## src/rtl/osc_pkg.sv

```systemverilog
// osc_pkg: shared waveform codes and tuning helper for the NCO oscillator
//   WAVE_SAW_UP/WAVE_SAW_DN/WAVE_SQUARE/WAVE_TRI : wave_sel encodings
//   tune_for_hz(hz, f_clk, div, acc_w)           : tuning word for a target frequency
package osc_pkg;
    localparam logic [1:0] WAVE_SAW_UP = 2'b00;
    localparam logic [1:0] WAVE_SAW_DN = 2'b01;
    localparam logic [1:0] WAVE_SQUARE = 2'b10;
    localparam logic [1:0] WAVE_TRI    = 2'b11;

    // tune = hz * div * 2^acc_w / f_clk, truncated
    function automatic longint unsigned tune_for_hz(input longint unsigned hz,
                                                    input longint unsigned f_clk,
                                                    input longint unsigned div,
                                                    input int acc_w);
        return ((hz * div) << acc_w) / f_clk;
    endfunction
endpackage

```

## src/rtl/osc_wave_shaper.sv

```systemverilog
// osc_wave_shaper: combinational phase -> sample mapping
//   phase       in  OUT_W  top bits of the next accumulator value
//   wave_sel    in  2      00 saw up, 01 saw down, 10 square, 11 triangle
//   pulse_width in  OUT_W  square is high while phase < pulse_width
//   sample      out OUT_W  shaped unsigned sample
//   Macro OSC_TRIANGLE_EN enables the triangle; otherwise 11 acts as saw up.
module osc_wave_shaper
    import osc_pkg::*;
#(
    parameter int OUT_W = 12
) (
    input  logic [OUT_W-1:0] phase,
    input  logic [1:0]       wave_sel,
    input  logic [OUT_W-1:0] pulse_width,
    output logic [OUT_W-1:0] sample
);
    logic [OUT_W-1:0] sq;
    assign sq = (phase < pulse_width) ? '1 : '0;
`ifdef OSC_TRIANGLE_EN
    logic [OUT_W-1:0] t, tri_w;
    // doubled phase rises over the first half, mirrored over the second
    assign t     = {phase[OUT_W-2:0], 1'b0};
    assign tri_w = phase[OUT_W-1] ? ~t : t;
    always_comb
        sample = (wave_sel == WAVE_SAW_DN) ? ~phase :
                 (wave_sel == WAVE_SQUARE) ? sq :
                 (wave_sel == WAVE_TRI)    ? tri_w : phase;
`else
    always_comb
        sample = (wave_sel == WAVE_SAW_DN) ? ~phase :
                 (wave_sel == WAVE_SQUARE) ? sq : phase;
`endif
endmodule

```

## src/rtl/wave_osc_nco.sv

```systemverilog
// wave_osc_nco: phase-accumulator oscillator with selectable waveform and sample strobe
//   clk12MHz     in  1      system clock
//   rst          in  1      asynchronous reset, active-high
//   enable       in  1      1 = run, 0 = freeze
//   tune_word    in  ACC_W  phase increment per sample
//   tune_load    in  1      strobe capturing tune_word
//   wave_sel     in  2      waveform select
//   pulse_width  in  OUT_W  square threshold
//   sync_in      in  1      hard sync, phase to 0
//   sample_out   out OUT_W  current sample
//   sample_valid out 1      pulse when sample_out updates
//   wrap         out 1      pulse on accumulator carry-out
//   Macro OSC_TRIANGLE_EN (in osc_wave_shaper) enables the triangle waveform.
module wave_osc_nco
    import osc_pkg::*;
#(
    parameter int OUT_W = 12,
    parameter int ACC_W = 24,
    parameter int DIV   = 256
) (
    input  logic             clk12MHz,
    input  logic             rst,
    input  logic             enable,
    input  logic [ACC_W-1:0] tune_word,
    input  logic             tune_load,
    input  logic [1:0]       wave_sel,
    input  logic [OUT_W-1:0] pulse_width,
    input  logic             sync_in,
    output logic [OUT_W-1:0] sample_out,
    output logic             sample_valid,
    output logic             wrap
);
    localparam int PW = (DIV > 1) ? $clog2(DIV) : 1;

    logic [PW-1:0]    presc;
    logic [ACC_W-1:0] acc, tune_pend, tune_act, acc_next;
    logic [ACC_W:0]   sum;
    logic [OUT_W-1:0] shaped;
    logic             tick;

    assign tick     = enable && (presc == PW'(DIV - 1));
    assign sum      = {1'b0, acc} + {1'b0, tune_act};
    // sync overrides the accumulation, so a synced sample never reports a wrap
    assign acc_next = sync_in ? '0 : sum[ACC_W-1:0];

    osc_wave_shaper #(.OUT_W(OUT_W)) u_shaper (
        .phase       (acc_next[ACC_W-1 -: OUT_W]),
        .wave_sel    (wave_sel),
        .pulse_width (pulse_width),
        .sample      (shaped)
    );

    always_ff @(posedge clk12MHz or posedge rst) begin
        if (rst) begin
            presc        <= '0;
            acc          <= '0;
            tune_pend    <= '0;
            tune_act     <= '0;
            sample_out   <= '0;
            sample_valid <= 1'b0;
            wrap         <= 1'b0;
        end else begin
            if (tune_load)
                tune_pend <= tune_word;
            if (!enable) begin
                presc        <= '0;
                sample_valid <= 1'b0;
                wrap         <= 1'b0;
            end else begin
                presc        <= tick ? '0 : presc + PW'(1);
                sample_valid <= tick;
                wrap         <= tick && !sync_in && sum[ACC_W];
                if (tick) begin
                    // this tick still accumulates with the old tune_act
                    tune_act   <= tune_pend;
                    acc        <= acc_next;
                    sample_out <= shaped;
                end else if (sync_in)
                    acc <= '0;
            end
        end
    end
endmodule

```

## config.mk

```make
export PLATFORM = ihp-sg13g2
export DESIGN_NAME = wave_osc_nco
export DESIGN_NICKNAME = d
export VERILOG_FILES = /design/src/rtl/osc_pkg.sv /design/src/rtl/osc_wave_shaper.sv /design/src/rtl/wave_osc_nco.sv
export SDC_FILE = /design/constraint.sdc
export NUM_CORES = 1
export LEC_CHECK = 0
export BUFFER_PORTS_ARGS = -buffer_cell sg13g2_buf_2
export CORE_MARGIN = 17
export CORE_UTILIZATION = 50
export DETAILED_ROUTE_END_ITERATION = 7
export MAX_ROUTING_LAYER = Metal4
export PLACE_DENSITY = 0.71
export SLEW_MARGIN = 20
export SYNTH_ARGS = -nofsm -noshare
export SYNTH_HDL_FRONTEND = slang
export SYNTH_SLANG_ARGS = --single-unit
```

## constraint.sdc

```tcl
create_clock -name clk12MHz -period 3.2 [get_ports clk12MHz]
set_input_delay 0.64 -clock clk12MHz [delete_from_list [all_inputs] [get_ports clk12MHz]]
set_output_delay 0.64 -clock clk12MHz [all_outputs]
set_load 0.01 [all_outputs]
```

=== Word level (Yosys, flattened, before mapping) ===
Cells that the tools add are included.
Widths: inputs -> output; s select.

* Register bits after elaboration: 94
* Output and inout bits: 14
* Word-level logic and storage cells: 31

* Add/subtract/negate cells: 2
* Order comparisons: 1
* Equality and inequality tests: 3
* Muxes and demuxes: 10
* Bitwise gates (word level): 1
* Reductions and logical operators: 7

{| class="wikitable"
|+ Operators by type and width
! kind !! count
|-
| $mux 24 || 3
|-
| $mux 12 || 3
|-
| $add 24x24->25 || 1
|-
| $mux 8 || 2
|-
| $lt 12x12->1 || 1
|-
| $not 12->12 || 1
|-
| $add 8x1->8 const B || 1
|-
| $eq 8x8->1 const B || 1
|-
| $reduce_and 2->1 || 2
|-
| $logic_and 1x1->1 || 3
|-
| $eq 2x1->1 const B || 1
|-
| $eq 2x2->1 const B || 1
|-
| $mux 1 || 2
|-
| $reduce_bool 2->1 || 1
|-
| $logic_not 1->1 || 1
|}

=== Longest topological paths before layout ===
Gate-level depths: netlist (run 1).

* Word-level depth: 6
* Depth in mapped cells: 16

=== Modules after synthesis ===
A second synthesis (run 1) with hierarchy kept.

* Cell total of the unflattened synthesis: 626
* Area total of the unflattened synthesis: 10,207.4 µm²

{| class="wikitable"
|+ Modules (own cells, without submodules)
! module !! times used !! cells an instance !! area an instance (µm²) !! sequential area each (µm²)
|-
| wave_osc_nco || 1 || 515 || 9,244.0 || 4,604.9
|-
| osc_wave_shaper || 1 || 111 || 963.4 || 0.0
|}

=== Worst setup path before layout (run 1) ===
Ideal clock, no wire load.

* Path kind: register to register
* From: register tune_act[9]
* To: register sample_out[1]
* Library setup time: 0.134 ns
* Arrival time: 2.102 ns
* Data required time: 3.066 ns
* Slack: 0.964 ns
* Cell stages (with the launch flop): 15
* Buffers on the path: 2
* Cell sequence: dfrbpq_1 a22oi_1 a221oi_1 nand3_1 a221oi_1 buf_8 mux2_1 nor4_2 nor2b_1 o21ai_1 a221oi_1 a221oi_1 o21ai_1 buf_8 a221oi_1

* Word-level cells in the longest chain between the ends: 6
* Elaborated cells between the ends (all ways): 7
* Classes of those cells: add/sub: 1; order compare: 1; mux: 4; bitwise: 1

{| class="wikitable"
|+ Ends and longest elaborated chain
! item !! line !! text
|-
| start: declaration || wave_osc_nco.sv:36 || <nowiki>logic [ACC_W-1:0] acc, tune_pend, tune_act, acc_next;</nowiki>
|-
| start signal: assignment || wave_osc_nco.sv:75 || <nowiki>tune_act <= tune_pend;</nowiki>
|-
| $add 24x24->25 (*) || wave_osc_nco.sv:42 || <nowiki>assign sum = {1'b0, acc} + {1'b0, tune_act};</nowiki>
|-
| $mux 24 (*) || wave_osc_nco.sv:44 || <nowiki>assign acc_next = sync_in ? '0 : sum[ACC_W-1:0];</nowiki>
|-
| $lt 12x12->1 || osc_wave_shaper.sv:18 || <nowiki>assign sq = (phase < pulse_width) ? '1 : '0;</nowiki>
|-
| $mux 12 || osc_wave_shaper.sv:18 ||
|-
| $mux 12 || osc_wave_shaper.sv:31 || <nowiki>(wave_sel == WAVE_SQUARE) ? sq : phase;</nowiki>
|-
| $mux 12 (*) || osc_wave_shaper.sv:30 || <nowiki>sample = (wave_sel == WAVE_SAW_DN) ? ~phase :</nowiki>
|-
| end signal: assignment || wave_osc_nco.sv:77 || <nowiki>sample_out <= shaped;</nowiki>
|-
| end: declaration || wave_osc_nco.sv:29 || <nowiki>output logic [OUT_W-1:0] sample_out,</nowiki>
|}

Mark *: on every way between the ends. The rest lies on a longest branch, timed or not.
A chain may end at the register's enable or synchronous reset.

=== Worst setup path after layout (run 1) ===
* From: register tune_act[9]
* To: register sample_out[6]

Same word-level chain as after synthesis.

==> metrics.txt, run 1 <==
# TYPE chip_impl_metric gauge
chip_impl_info{name="run_status",value="finished with violations"} 1
chip_impl_info{name="violations",value="max-fanout violations"} 1
chip_impl_metric{name="maxSlewHeadroom",unit=""} 0.852
chip_impl_info{name="r2r-end",value="sample_out[6]"} 1
chip_impl_metric{name="grt_first_pass_wirelength",unit="um"} 31300
chip_impl_metric{name="fanout_violations",unit=""} 1
chip_impl_metric{name="place_ws",unit="ns"} 0.225
chip_impl_info{name="rsz0062_at_grt",value="no"} 1
chip_impl_metric{name="synth_area",unit="mm2"} 0.0104
chip_impl_info{name="clock_tree_from_tritoncts",value="built"} 1
chip_impl_metric{name="post_drt_via_cell_ratio",unit=""} 6.65
chip_impl_info{name="hold_path.startpoint",value="sample_out[8]"} 1
chip_impl_metric{name="leakagePower",unit="nW"} 600
chip_impl_info{name="timing.hold.worst_endpoint",value="sample_out[8]"} 1
chip_impl_metric{name="critical_path_peak_fanout",unit=""} 8
chip_impl_metric{name="design.portCount",unit=""} 57
chip_impl_metric{name="clkTransAtPathRegs",unit="ns"} 0.03
chip_impl_metric{name="power-per-cell-area",unit="mW/mm2"} 243
chip_impl_metric{name="syn_nets",unit=""} 689
chip_impl_info{name="critPathLaunchType",value="flip-flop"} 1
chip_impl_metric{name="cts_made_buffers",unit=""} 17
chip_impl_info{name="cts_root_buffer",value="buf_8"} 1
chip_impl_metric{name="worst_ir_drop_vdd",unit="uV"} 4160
chip_impl_metric{name="area_growth_syn_to_layout",unit="%"} 11.8
chip_impl_metric{name="chipWidth",unit="um"} 178
chip_impl_metric{name="seq_area_frac_synth",unit=""} 0.442
chip_impl_metric{name="yosysWarnings",unit=""} 1
chip_impl_metric{name="gp_congestion",unit=""} 0.598
chip_impl_metric{name="netlist_instances",unit=""} 646
chip_impl_metric{name="timing_worst_slew_pin_value",unit="ns"} 0.371
chip_impl_metric{name="final.setup.tns",unit="ns"} 0
chip_impl_metric{name="ctsHtreeMaxLevel",unit=""} 4
chip_impl_metric{name="synth_unique_cells",unit=""} 33
chip_impl_metric{name="drt_drc_violations_left",unit=""} 0
chip_impl_metric{name="final_hold_viol_count",unit=""} 0
chip_impl_metric{name="arrival",unit="ns"} 2.98
chip_impl_metric{name="holdPathStages",unit=""} 2
chip_impl_metric{name="die_y",unit="um"} 178
chip_impl_metric{name="fillers",unit=""} 1078
chip_impl_metric{name="final_nets",unit=""} 769
chip_impl_metric{name="grt_start_max_net_pins",unit=""} 17
chip_impl_metric{name="fp-row-count",unit=""} 37
chip_impl_metric{name="grt.overflow.total",unit=""} 0
chip_impl_metric{name="postLayoutCellArea",unit="mm2"} 0.0117
chip_impl_metric{name="dr.first_iter.drc_count",unit=""} 245
chip_impl_metric{name="via_count",unit=""} 4825
chip_impl_metric{name="critPathRequiredTime",unit="ns"} 3.37
chip_impl_metric{name="proportion_of_layout_cells_with_a_drive_suffix_above_1",unit=""} 0.118
chip_impl_metric{name="ys_seq_elements",unit=""} 94
chip_impl_metric{name="drt-wirelength-per-cell",unit="um"} 26.5
chip_impl_metric{name="timing.final.max_slew_violations",unit=""} 0
chip_impl_metric{name="detailed_place_hpwl",unit="um"} 14900
chip_impl_metric{name="grt_antenna_before_repair",unit=""} 0
chip_impl_info{name="synth.cells.most_frequent",value="94 x dfrbpq_1, 61 x o21ai_1, 55 x nor2_1, 52 x mux2_1, 49 x nand2_1"} 1
chip_impl_metric{name="antenna_violating_nets_post_route",unit=""} 0
chip_impl_metric{name="cts_setup_buffers",unit=""} 0
chip_impl_info{name="worst_r2r_startpoint",value="tune_act[9]"} 1
chip_impl_metric{name="finalWirelength",unit="um"} 19200
chip_impl_metric{name="clock_path_buffers",unit=""} 2
chip_impl_metric{name="max_freq",unit="MHz"} 356
chip_impl_metric{name="hold_buffers",unit=""} 0
chip_impl_metric{name="cts.sinks",unit=""} 94
chip_impl_metric{name="num_tap_cells",unit=""} 0
chip_impl_metric{name="r2r_cells",unit=""} 15
chip_impl_metric{name="first_global_vias",unit=""} 5012
chip_impl_metric{name="layout_min_cycle_time",unit="ns"} 2.81
chip_impl_metric{name="timing.max_cap.violations",unit=""} 0
chip_impl_metric{name="finalClockSkew",unit="ns"} 0.00361
chip_impl_metric{name="drt-pass1-iter-count",unit=""} 4
chip_impl_metric{name="antenna_cells",unit=""} 0
chip_impl_metric{name="die_area",unit="mm2"} 0.0318
chip_impl_metric{name="worstSkewPairLatency",unit="ns"} 0.30
chip_impl_info{name="synth.largest_area_cell",value="dfrbpq_1"} 1
chip_impl_metric{name="postSynthAreaPerCell",unit="um2"} 16.1
chip_impl_info{name="ys.flop_type",value="dfrbpq_1"} 1
chip_impl_metric{name="post-synth-top-area-fraction",unit=""} 0.442
chip_impl_metric{name="reg2reg_slack",unit="ns"} 0.39
chip_impl_info{name="critPathCaptureType",value="flip-flop"} 1
chip_impl_metric{name="core_region_area",unit="mm2"} 0.0201
chip_impl_metric{name="number_of_buffer_cells_added_on_primary_ports",unit=""} 56
chip_impl_metric{name="postLayoutSetupSlackWorst",unit="ns"} 0.389
chip_impl_info{name="critPathKind",value="reg -> reg"} 1
chip_impl_metric{name="grtUsageTotal",unit=""} 0.117
chip_impl_metric{name="min_period_over_period",unit=""} 0.878
chip_impl_info{name="min_path_type",value="reg -> reg"} 1
chip_impl_info{name="synth.area.top_cells",value="dfrbpq_1 44%, mux2_1 9.0%, o21ai_1 5.3%"} 1
chip_impl_info{name="yosysMostFrequentCell",value="dfrbpq_1"} 1
chip_impl_metric{name="post_cts_resized",unit=""} 0
chip_impl_metric{name="initial_core_util",unit=""} 0.518
chip_impl_metric{name="placed_cell_area",unit="mm2"} 0.0109
chip_impl_metric{name="number_of_endpoints_failing_setup_at_the_final_stage",unit=""} 0
area by class of cell:
class	instances	area, um2	share of cell area
clock buffers	17	749	0.0642
clock inverters	2	10.9	0.000933
inverters	27	147	0.0126
flip-flops and latches	94	4600	0.395
repair buffers	100	833	0.0714
multi-input cells	486	5320	0.456
worst max-delay path, stage by stage (launching register included):
cell and delay (ns):
dfrbpq_1 0.23, a22oi_1 0.15, a221oi_1 0.31, nand3_1 0.15
a221oi_1 0.11, buf_2 0.12, buf_1 0.12, o21ai_1 0.21
a221oi_1 0.29, o21ai_1 0.12, a21oi_2 0.17, nand2b_1 0.11
o21ai_1 0.05, o21ai_1 0.26, buf_2 0.21, a21oi_1 0.09
flip-flops by register name, summed over array words and instances (netlist names):
name	cells
acc	24
tune_act	24
tune_pend	24
sample_out	12
presc	8
sample_valid	1
wrap	1
worst max path at each step:
| stage | startpoint | end | slack, ns | cells past startpoint |
|---|---|---|---|---|
| 2_1_floorplan | rst | acc[0] | 0.73 | 1 |
| 3_3_place_gp | tune_act[9] | sample_out[1] | 0.39 | 14 |
| 3_5_place_dp | tune_act[9] | sample_out[8] | 0.23 | 14 |
| 6_report | tune_act[9] | sample_out[6] | 0.39 | 15 |
| 4_1_cts | tune_act[9] | sample_out[8] | 0.21 | 14 |
| 5_1_grt | tune_act[9] | sample_out[3] | 0.07 | 15 |
cell families (layout without fill, tap and decap cells):
group,count (synthesis),in the layout,share of synthesized area
xor gates and xnor gates,37,37,0.0515
and+or+nand+nor,228,228,0.190
AOI/OAI and AO/OA,168,168,0.176
muxes,53,53,0.0924
buffers and inverters,66,146,0.0485
DFF,94,94,0.442
through the flow:
step           total power, mW  utilization  hold slack (ns)  std cells
3_3_place_gp              1.74        0.540            0.270        705
5_1_grt                   2.91        0.579            0.317        726
4_1_cts                   2.85        0.578            0.296        724
6_report                  2.83        0.579            0.296        726
2_1_floorplan             1.70            -            0.262        646
3_5_place_dp              1.74        0.540            0.287        705
power by group:
group	internal (mW)	switching [mW]
registers	1.62	0.0115
logic	0.0464	0.0508
clock network	0.750	0.353
total	2.41	0.416
per-layer routing:
metal   routed length (um)  vias to the layer above  part of all wire  track usage
Metal5                   0                        -                 0            -
Metal4                 861                        0             0.045      0.00268
Metal3                8630                      160              0.45        0.132
Metal2                9730                     2161              0.51        0.211
Metal1                   -                     2504                 -            -
cells in the final DEF, fill, tap and decap left out, drive strengths merged, types with 2 or more instances in the layout:
master / instances
nor3: 18
and2: 22
nor2b: 14
xnor2: 22
nor2: 56
nand2: 50
or2: 20
buf: 117
nand3: 14
or3: 7
xor2: 15
a21oi: 31
mux2: 53
inv: 29
dfrbpq: 94
and3: 7
a22oi: 23
nor4: 2
and4: 2
nand2b: 14
o21ai: 61
a21o: 24
a221oi: 29
(Power assumes the default switching activity.)
==> inputs of run 2 (changes only) <==
Settings changed: BUFFER_PORTS_ARGS -buffer_cell sg13g2_buf_2 to -buffer_cell sg13g2_buf_1, CTS_CLUSTER_SIZE from default to 7, PLACE_DENSITY 0.71 to 0.7.
==> run 2 against run 1 <==
- the run still ends with max-fanout violations unresolved
- worst setup slack worse by 0.029 ns
- sequential share of layout area up 0.42 points
- power down 0.18%
- combinational power down 4.8%
- maximum frequency down 1.0%
- sequential power about the same
- global-route usage up 0.086 points
- final cell count down 0.28%
- routed wire length about the same
- first-iteration DRC count down 0.82%
- clock skew up 0.0084 ns
- worst hold slack worse by 0.0017 ns
- highest routed layer unchanged
==> metrics.txt, run 2 (same netlist as run 1, synthesis figures left out) <==
# TYPE chip_impl_metric gauge
chip_impl_metric{name="first_global_vias",unit=""} 5033
chip_impl_metric{name="critPathRequiredTime",unit="ns"} 3.36
chip_impl_metric{name="fp-row-count",unit=""} 37
chip_impl_metric{name="gp_congestion",unit=""} 0.604
chip_impl_metric{name="postLayoutSetupSlackWorst",unit="ns"} 0.360
chip_impl_info{name="layout_top_registers",value="acc (24), tune_act (24), tune_pend (24)"} 1
chip_impl_metric{name="antenna_cells",unit=""} 0
chip_impl_metric{name="clkTransAtPathRegs",unit="ns"} 0.03
chip_impl_metric{name="design.portCount",unit=""} 57
chip_impl_metric{name="detailed_place_hpwl",unit="um"} 14800
chip_impl_metric{name="placed_cell_area",unit="mm2"} 0.0108
chip_impl_info{name="critPathCaptureType",value="flip-flop"} 1
chip_impl_metric{name="grt_first_pass_wirelength",unit="um"} 31400
chip_impl_metric{name="worstSkewPairLatency",unit="ns"} 0.31
chip_impl_metric{name="grtUsageTotal",unit=""} 0.118
chip_impl_info{name="critPathLaunchType",value="flip-flop"} 1
chip_impl_metric{name="place_ws",unit="ns"} 0.415
chip_impl_metric{name="antenna_violating_nets_post_route",unit=""} 0
chip_impl_metric{name="die_area",unit="mm2"} 0.0318
chip_impl_metric{name="dr.first_iter.drc_count",unit=""} 243
chip_impl_metric{name="timing.final.max_slew_violations",unit=""} 0
chip_impl_metric{name="finalWirelength",unit="um"} 19200
chip_impl_metric{name="num_tap_cells",unit=""} 0
chip_impl_metric{name="placed_cells_incl_taps",unit=""} 705
chip_impl_metric{name="final.setup.tns",unit="ns"} 0
chip_impl_metric{name="proportion_of_layout_cells_with_a_drive_suffix_above_1",unit=""} 0.0373
chip_impl_metric{name="final_nets",unit=""} 767
chip_impl_metric{name="critical_path_peak_fanout",unit=""} 6
chip_impl_metric{name="post_cts_resized",unit=""} 0
chip_impl_info{name="run_status",value="finished with violations"} 1
chip_impl_metric{name="timing.max_cap.violations",unit=""} 0
chip_impl_metric{name="drt-pass1-iter-count",unit=""} 6
chip_impl_metric{name="cts_setup_buffers",unit=""} 0
chip_impl_metric{name="power-per-cell-area",unit="mW/mm2"} 245
chip_impl_metric{name="worst_ir_drop_vdd",unit="uV"} 3040
chip_impl_metric{name="min_period_over_period",unit=""} 0.887
chip_impl_metric{name="holdPathStages",unit=""} 2
chip_impl_metric{name="cts.sinks",unit=""} 94
chip_impl_metric{name="finalClockSkew",unit="ns"} 0.0120
chip_impl_metric{name="layout_min_cycle_time",unit="ns"} 2.84
chip_impl_metric{name="ctsHtreeMaxLevel",unit=""} 4
chip_impl_metric{name="final_hold_viol_count",unit=""} 0
chip_impl_info{name="mostFrequentLayoutCell",value="buf_1"} 1
chip_impl_metric{name="drt_drc_violations_left",unit=""} 0
chip_impl_info{name="rsz0062_at_grt",value="no"} 1
chip_impl_metric{name="grt_antenna_before_repair",unit=""} 0
chip_impl_info{name="min_path_type",value="reg -> reg"} 1
chip_impl_metric{name="drt-wirelength-per-cell",unit="um"} 26.6
chip_impl_info{name="layout_common_cells",value="98 x buf_1, 94 x dfrbpq_1, 61 x o21ai_1"} 1
chip_impl_metric{name="chipWidth",unit="um"} 178
chip_impl_metric{name="arrival",unit="ns"} 3.00
chip_impl_metric{name="leakagePower",unit="nW"} 599
chip_impl_metric{name="via_count",unit=""} 4856
chip_impl_metric{name="number_of_endpoints_failing_setup_at_the_final_stage",unit=""} 0
chip_impl_metric{name="cts_made_buffers",unit=""} 17
chip_impl_metric{name="clock_path_buffers",unit=""} 2
chip_impl_metric{name="fanout_violations",unit=""} 1
chip_impl_metric{name="area_growth_syn_to_layout",unit="%"} 10.7
chip_impl_metric{name="hold_buffers",unit=""} 0
chip_impl_info{name="violations",value="max-fanout violations"} 1
chip_impl_metric{name="initial_core_util",unit=""} 0.518
chip_impl_metric{name="timing_worst_slew_pin_value",unit="ns"} 0.429
chip_impl_metric{name="core_region_area",unit="mm2"} 0.0201
chip_impl_metric{name="post_layout_cell_count",unit=""} 724
chip_impl_metric{name="postLayoutCellArea",unit="mm2"} 0.0115
chip_impl_metric{name="post_drt_via_cell_ratio",unit=""} 6.71
chip_impl_metric{name="grt.overflow.total",unit=""} 0
chip_impl_metric{name="postLayoutCoreUtil",unit=""} 0.573
chip_impl_metric{name="max_freq",unit="MHz"} 352
chip_impl_metric{name="die_y",unit="um"} 178
chip_impl_metric{name="number_of_buffer_cells_added_on_primary_ports",unit=""} 56
chip_impl_metric{name="maxSlewHeadroom",unit=""} 0.829
chip_impl_info{name="cts_root_buffer",value="buf_8"} 1
chip_impl_metric{name="r2r_cells",unit=""} 14
chip_impl_info{name="clock_tree_from_tritoncts",value="built"} 1
chip_impl_metric{name="grt_start_max_net_pins",unit=""} 17
chip_impl_info{name="critPathKind",value="reg -> reg"} 1
[run 2: changes by cell type in the layout (fill, tap and decap cells not counted)]
cell   previous run  this run
buf_1            41        98
buf_2            59         0
[run 2: area by class of cell]
class	instances	area, um2
fillers	1085	8600
multi-input cells	486	5320
flip-flops and latches	94	4600
clock buffers	17	749
repair buffers	98	711
inverters	27	147
clock inverters	2	10.9
[run 2: through the flow]
step | hold slack [ns] | total power, mW
global placement | 0.273 | 1.73
CTS | 0.290 | 2.84
finish | 0.295 | 2.82
detailed placement | 0.282 | 1.74
global route | 0.314 | 2.90
floorplan | 0.262 | 1.70
[run 2: worst max-delay path, stage by stage (launching register included)]
cell	delay (ns)
dfrbpq_1	0.22
a22oi_1	0.14
a221oi_1	0.29
nand3_1	0.14
a221oi_1	0.31
buf_1	0.23
mux2_1	0.19
nor4_2	0.16
nor2b_1	0.23
o21ai_1	0.10
a221oi_1	0.16
a221oi_1	0.10
o21ai_1	0.14
buf_1	0.17
a221oi_1	0.11
[run 2: metal layers]
metal / part of all wire / vias to the layer above / wire length, um / GRT usage
Metal5: 0 / - / 0 / -
Metal4: 0.027 / 0 / 513 / 0.000988
Metal3: 0.46 / 100 / 8840 / 0.139
Metal2: 0.51 / 2266 / 9880 / 0.208
Metal1: - / 2490 / - / -
[run 2: path summary, 6_finish.rpt]
kind	start	endpoint	slack, ns
setup / recovery	tune_act[9]	sample_out[0]	0.36
max in group asynchronous	rst	presc[1]	1.80
hold / removal	sample_out[8]	sample_out[8]	0.29
setup reg to reg	tune_act[9]	sample_out[0]	0.36
min in group asynchronous	rst	acc[12]	0.63
hold reg to reg	sample_out[8]	sample_out[8]	0.29
[run 2: where the power goes]
| group | total (mW) | switching [mW] | internal [mW] |
|---|---|---|---|
| clock | 1.10 | 0.352 | 0.750 |
| sequential | 1.63 | 0.0122 | 1.62 |
| combinational | 0.0926 | 0.0514 | 0.0411 |
==> inputs of run 3 (changes only) <==
Settings changed: CORE_MARGIN 17 to default.
==> run 3 against run 2 <==
- the flow still finishes with violations (max-fanout violations)
- utilization grew 0.099 points
- maximum frequency rose by 2.2%
- clock power barely moved
- flip-flop and latch count stayed put
- clock skew decreased by 0.0055 ns
- sequential share of layout area down 0.069 points
- routed wire length up 1.0%
- first-iteration DRC count is 12% higher
- non-clock buffer count up 2
- combinational power about the same
- final cell count rose by 0.28%
==> metrics.txt, run 3 (same netlist as run 1, synthesis figures left out) <==
# TYPE chip_impl_metric gauge
chip_impl_info{name="run_status",value="finished with violations"} 1
chip_impl_info{name="violations",value="max-fanout violations"} 1
chip_impl_metric{name="dr.first_iter.drc_count",unit=""} 271
chip_impl_metric{name="grtUsageTotal",unit=""} 0.118
chip_impl_metric{name="post_cts_resized",unit=""} 0
chip_impl_info{name="clock_tree_from_tritoncts",value="built"} 1
chip_impl_info{name="critPathLaunchType",value="flip-flop"} 1
chip_impl_metric{name="chipWidth",unit="um"} 179
chip_impl_metric{name="post_drt_via_cell_ratio",unit=""} 6.70
chip_impl_metric{name="grt.overflow.total",unit=""} 0
chip_impl_metric{name="final_nets",unit=""} 769
chip_impl_metric{name="antenna_violating_nets_post_route",unit=""} 0
chip_impl_metric{name="detailed_place_hpwl",unit="um"} 14700
chip_impl_metric{name="finalClockSkew",unit="ns"} 0.00654
chip_impl_metric{name="fanout_violations",unit=""} 1
chip_impl_metric{name="sequential_cell_area",unit="mm2"} 0.00460
chip_impl_metric{name="final_hold_viol_count",unit=""} 0
chip_impl_metric{name="timing.max_cap.violations",unit=""} 0
chip_impl_metric{name="critPathRequiredTime",unit="ns"} 3.37
chip_impl_info{name="cts_root_buffer",value="buf_8"} 1
chip_impl_metric{name="fp-row-count",unit=""} 37
chip_impl_metric{name="fillers",unit=""} 1098
chip_impl_metric{name="clkTransAtPathRegs",unit="ns"} 0.03
chip_impl_metric{name="power-per-cell-area",unit="mW/mm2"} 245
chip_impl_metric{name="gp_congestion",unit=""} 0.613
chip_impl_metric{name="grt_antenna_before_repair",unit=""} 0
chip_impl_metric{name="maxSlewHeadroom",unit=""} 0.847
chip_impl_metric{name="die_area",unit="mm2"} 0.0322
chip_impl_metric{name="design_power_total",unit="mW"} 2.83
chip_impl_metric{name="timing.final.max_slew_violations",unit=""} 0
chip_impl_metric{name="number_of_buffer_cells_added_on_primary_ports",unit=""} 56
chip_impl_metric{name="cts.sinks",unit=""} 94
chip_impl_metric{name="initial_core_util",unit=""} 0.518
chip_impl_metric{name="cts_setup_buffers",unit=""} 0
chip_impl_metric{name="area_growth_syn_to_layout",unit="%"} 10.9
chip_impl_metric{name="first_global_vias",unit=""} 5070
chip_impl_metric{name="ctsHtreeMaxLevel",unit=""} 4
chip_impl_metric{name="via_count",unit=""} 4865
chip_impl_info{name="rsz0062_at_grt",value="no"} 1
chip_impl_metric{name="max_freq",unit="MHz"} 360
chip_impl_info{name="critPathKind",value="reg -> reg"} 1
chip_impl_metric{name="grt_start_max_net_pins",unit=""} 17
chip_impl_metric{name="finalWirelength",unit="um"} 19400
chip_impl_metric{name="reg2reg_slack",unit="ns"} 0.42
chip_impl_metric{name="antenna_cells",unit=""} 0
chip_impl_metric{name="min_period_over_period",unit=""} 0.868
chip_impl_metric{name="drt-pass1-iter-count",unit=""} 5
chip_impl_metric{name="timing_worst_slew_pin_value",unit="ns"} 0.384
chip_impl_info{name="r2r-end",value="sample_out[8]"} 1
chip_impl_metric{name="final.setup.tns",unit="ns"} 0
chip_impl_metric{name="r2r_cells",unit=""} 12
chip_impl_metric{name="clock_path_buffers",unit=""} 2
chip_impl_metric{name="die_y",unit="um"} 179
chip_impl_metric{name="drt-wirelength-per-cell",unit="um"} 26.8
chip_impl_metric{name="holdPathStages",unit=""} 1
chip_impl_metric{name="hold_buffers",unit=""} 0
chip_impl_metric{name="leakagePower",unit="nW"} 599
chip_impl_metric{name="num_tap_cells",unit=""} 0
chip_impl_info{name="worst_r2r_startpoint",value="acc[8]"} 1
chip_impl_info{name="min_path_type",value="reg -> reg"} 1
chip_impl_metric{name="arrival",unit="ns"} 2.95
chip_impl_info{name="startpoint",value="acc[8]"} 1
chip_impl_metric{name="layout_min_cycle_time",unit="ns"} 2.78
chip_impl_metric{name="grt_first_pass_wirelength",unit="um"} 32000
chip_impl_metric{name="core_region_area",unit="mm2"} 0.0201
chip_impl_info{name="critical_path.endpoint",value="sample_out[8]"} 1
chip_impl_metric{name="design.portCount",unit=""} 57
chip_impl_metric{name="cts_made_buffers",unit=""} 17
chip_impl_metric{name="worstSkewPairLatency",unit="ns"} 0.30
chip_impl_metric{name="place_ws",unit="ns"} 0.266
chip_impl_metric{name="postLayoutSetupSlackWorst",unit="ns"} 0.422
chip_impl_metric{name="number_of_endpoints_failing_setup_at_the_final_stage",unit=""} 0
chip_impl_info{name="layout_top_registers",value="acc (24), tune_act (24), tune_pend (24)"} 1
chip_impl_info{name="layout_common_cells",value="97 x buf_1, 94 x dfrbpq_1, 61 x o21ai_1"} 1
chip_impl_metric{name="drt_drc_violations_left",unit=""} 0
chip_impl_metric{name="proportion_of_layout_cells_with_a_drive_suffix_above_1",unit=""} 0.0413
chip_impl_info{name="mostFrequentLayoutCell",value="buf_1"} 1
chip_impl_metric{name="critical_path_peak_fanout",unit=""} 6
chip_impl_metric{name="area_taken_by_multi_input_logic_gates",unit="mm2"} 0.00532
chip_impl_info{name="critPathCaptureType",value="flip-flop"} 1
chip_impl_metric{name="worst_ir_drop_vdd",unit="uV"} 22600
[run 3: layer usage]
metal | up-vias | routed length [um] | global-route usage
Metal5 | - | 0 | -
Metal4 | 0 | 491 | 0.000281
Metal3 | 108 | 8730 | 0.134
Metal2 | 2247 | 10200 | 0.216
Metal1 | 2510 | - | -
[run 3: worst min path at each step]
stage | from | to | slack [ns]
global placement | presc[0] | presc[0] | 0.27
floorplan | presc[0] | presc[0] | 0.26
global route | presc[0] | presc[0] | 0.31
detailed placement | presc[0] | presc[0] | 0.28
CTS | presc[0] | presc[0] | 0.29
finish | presc[0] | presc[0] | 0.28
[run 3: through the flow]
step           instance area, um2  hold slack, ns  utilization  std cells
2_1_floorplan               10400           0.262            -        646
3_3_place_gp                10800           0.273        0.535        705
3_5_place_dp                10800           0.280        0.535        705
4_1_cts                     11500           0.288        0.573        724
5_1_grt                     11600           0.306        0.574        726
6_report                    11600           0.285        0.574        726
[run 3: critical path, cell delays in order (launching register included)]
cell and delay, ns:
dfrbpq_1 0.23, a22oi_1 0.14, a221oi_1 0.30, nand3_1 0.15, a221oi_1 0.28, o21ai_1 0.31, a221oi_1 0.35, nor3_1 0.14
nor4_2 0.24, o21ai_1 0.18, mux2_1 0.15, o21ai_1 0.10, a22oi_1 0.08
[run 3: power by group]
group / internal [mW] / switching, mW / total, mW
logic: 0.0410 / 0.0515 / 0.0926
clock network: 0.750 / 0.362 / 1.11
registers: 1.62 / 0.0119 / 1.63
total: 2.41 / 0.426 / 2.83
[run 3: layout make-up]
cell class                 count  share of cell area
multi-input combinational    486               0.460
sequential                    94               0.398
clock buffer                  17              0.0648
timing repair buffer         100              0.0632
inverter                      27              0.0127
clock inverter                 2            0.000942
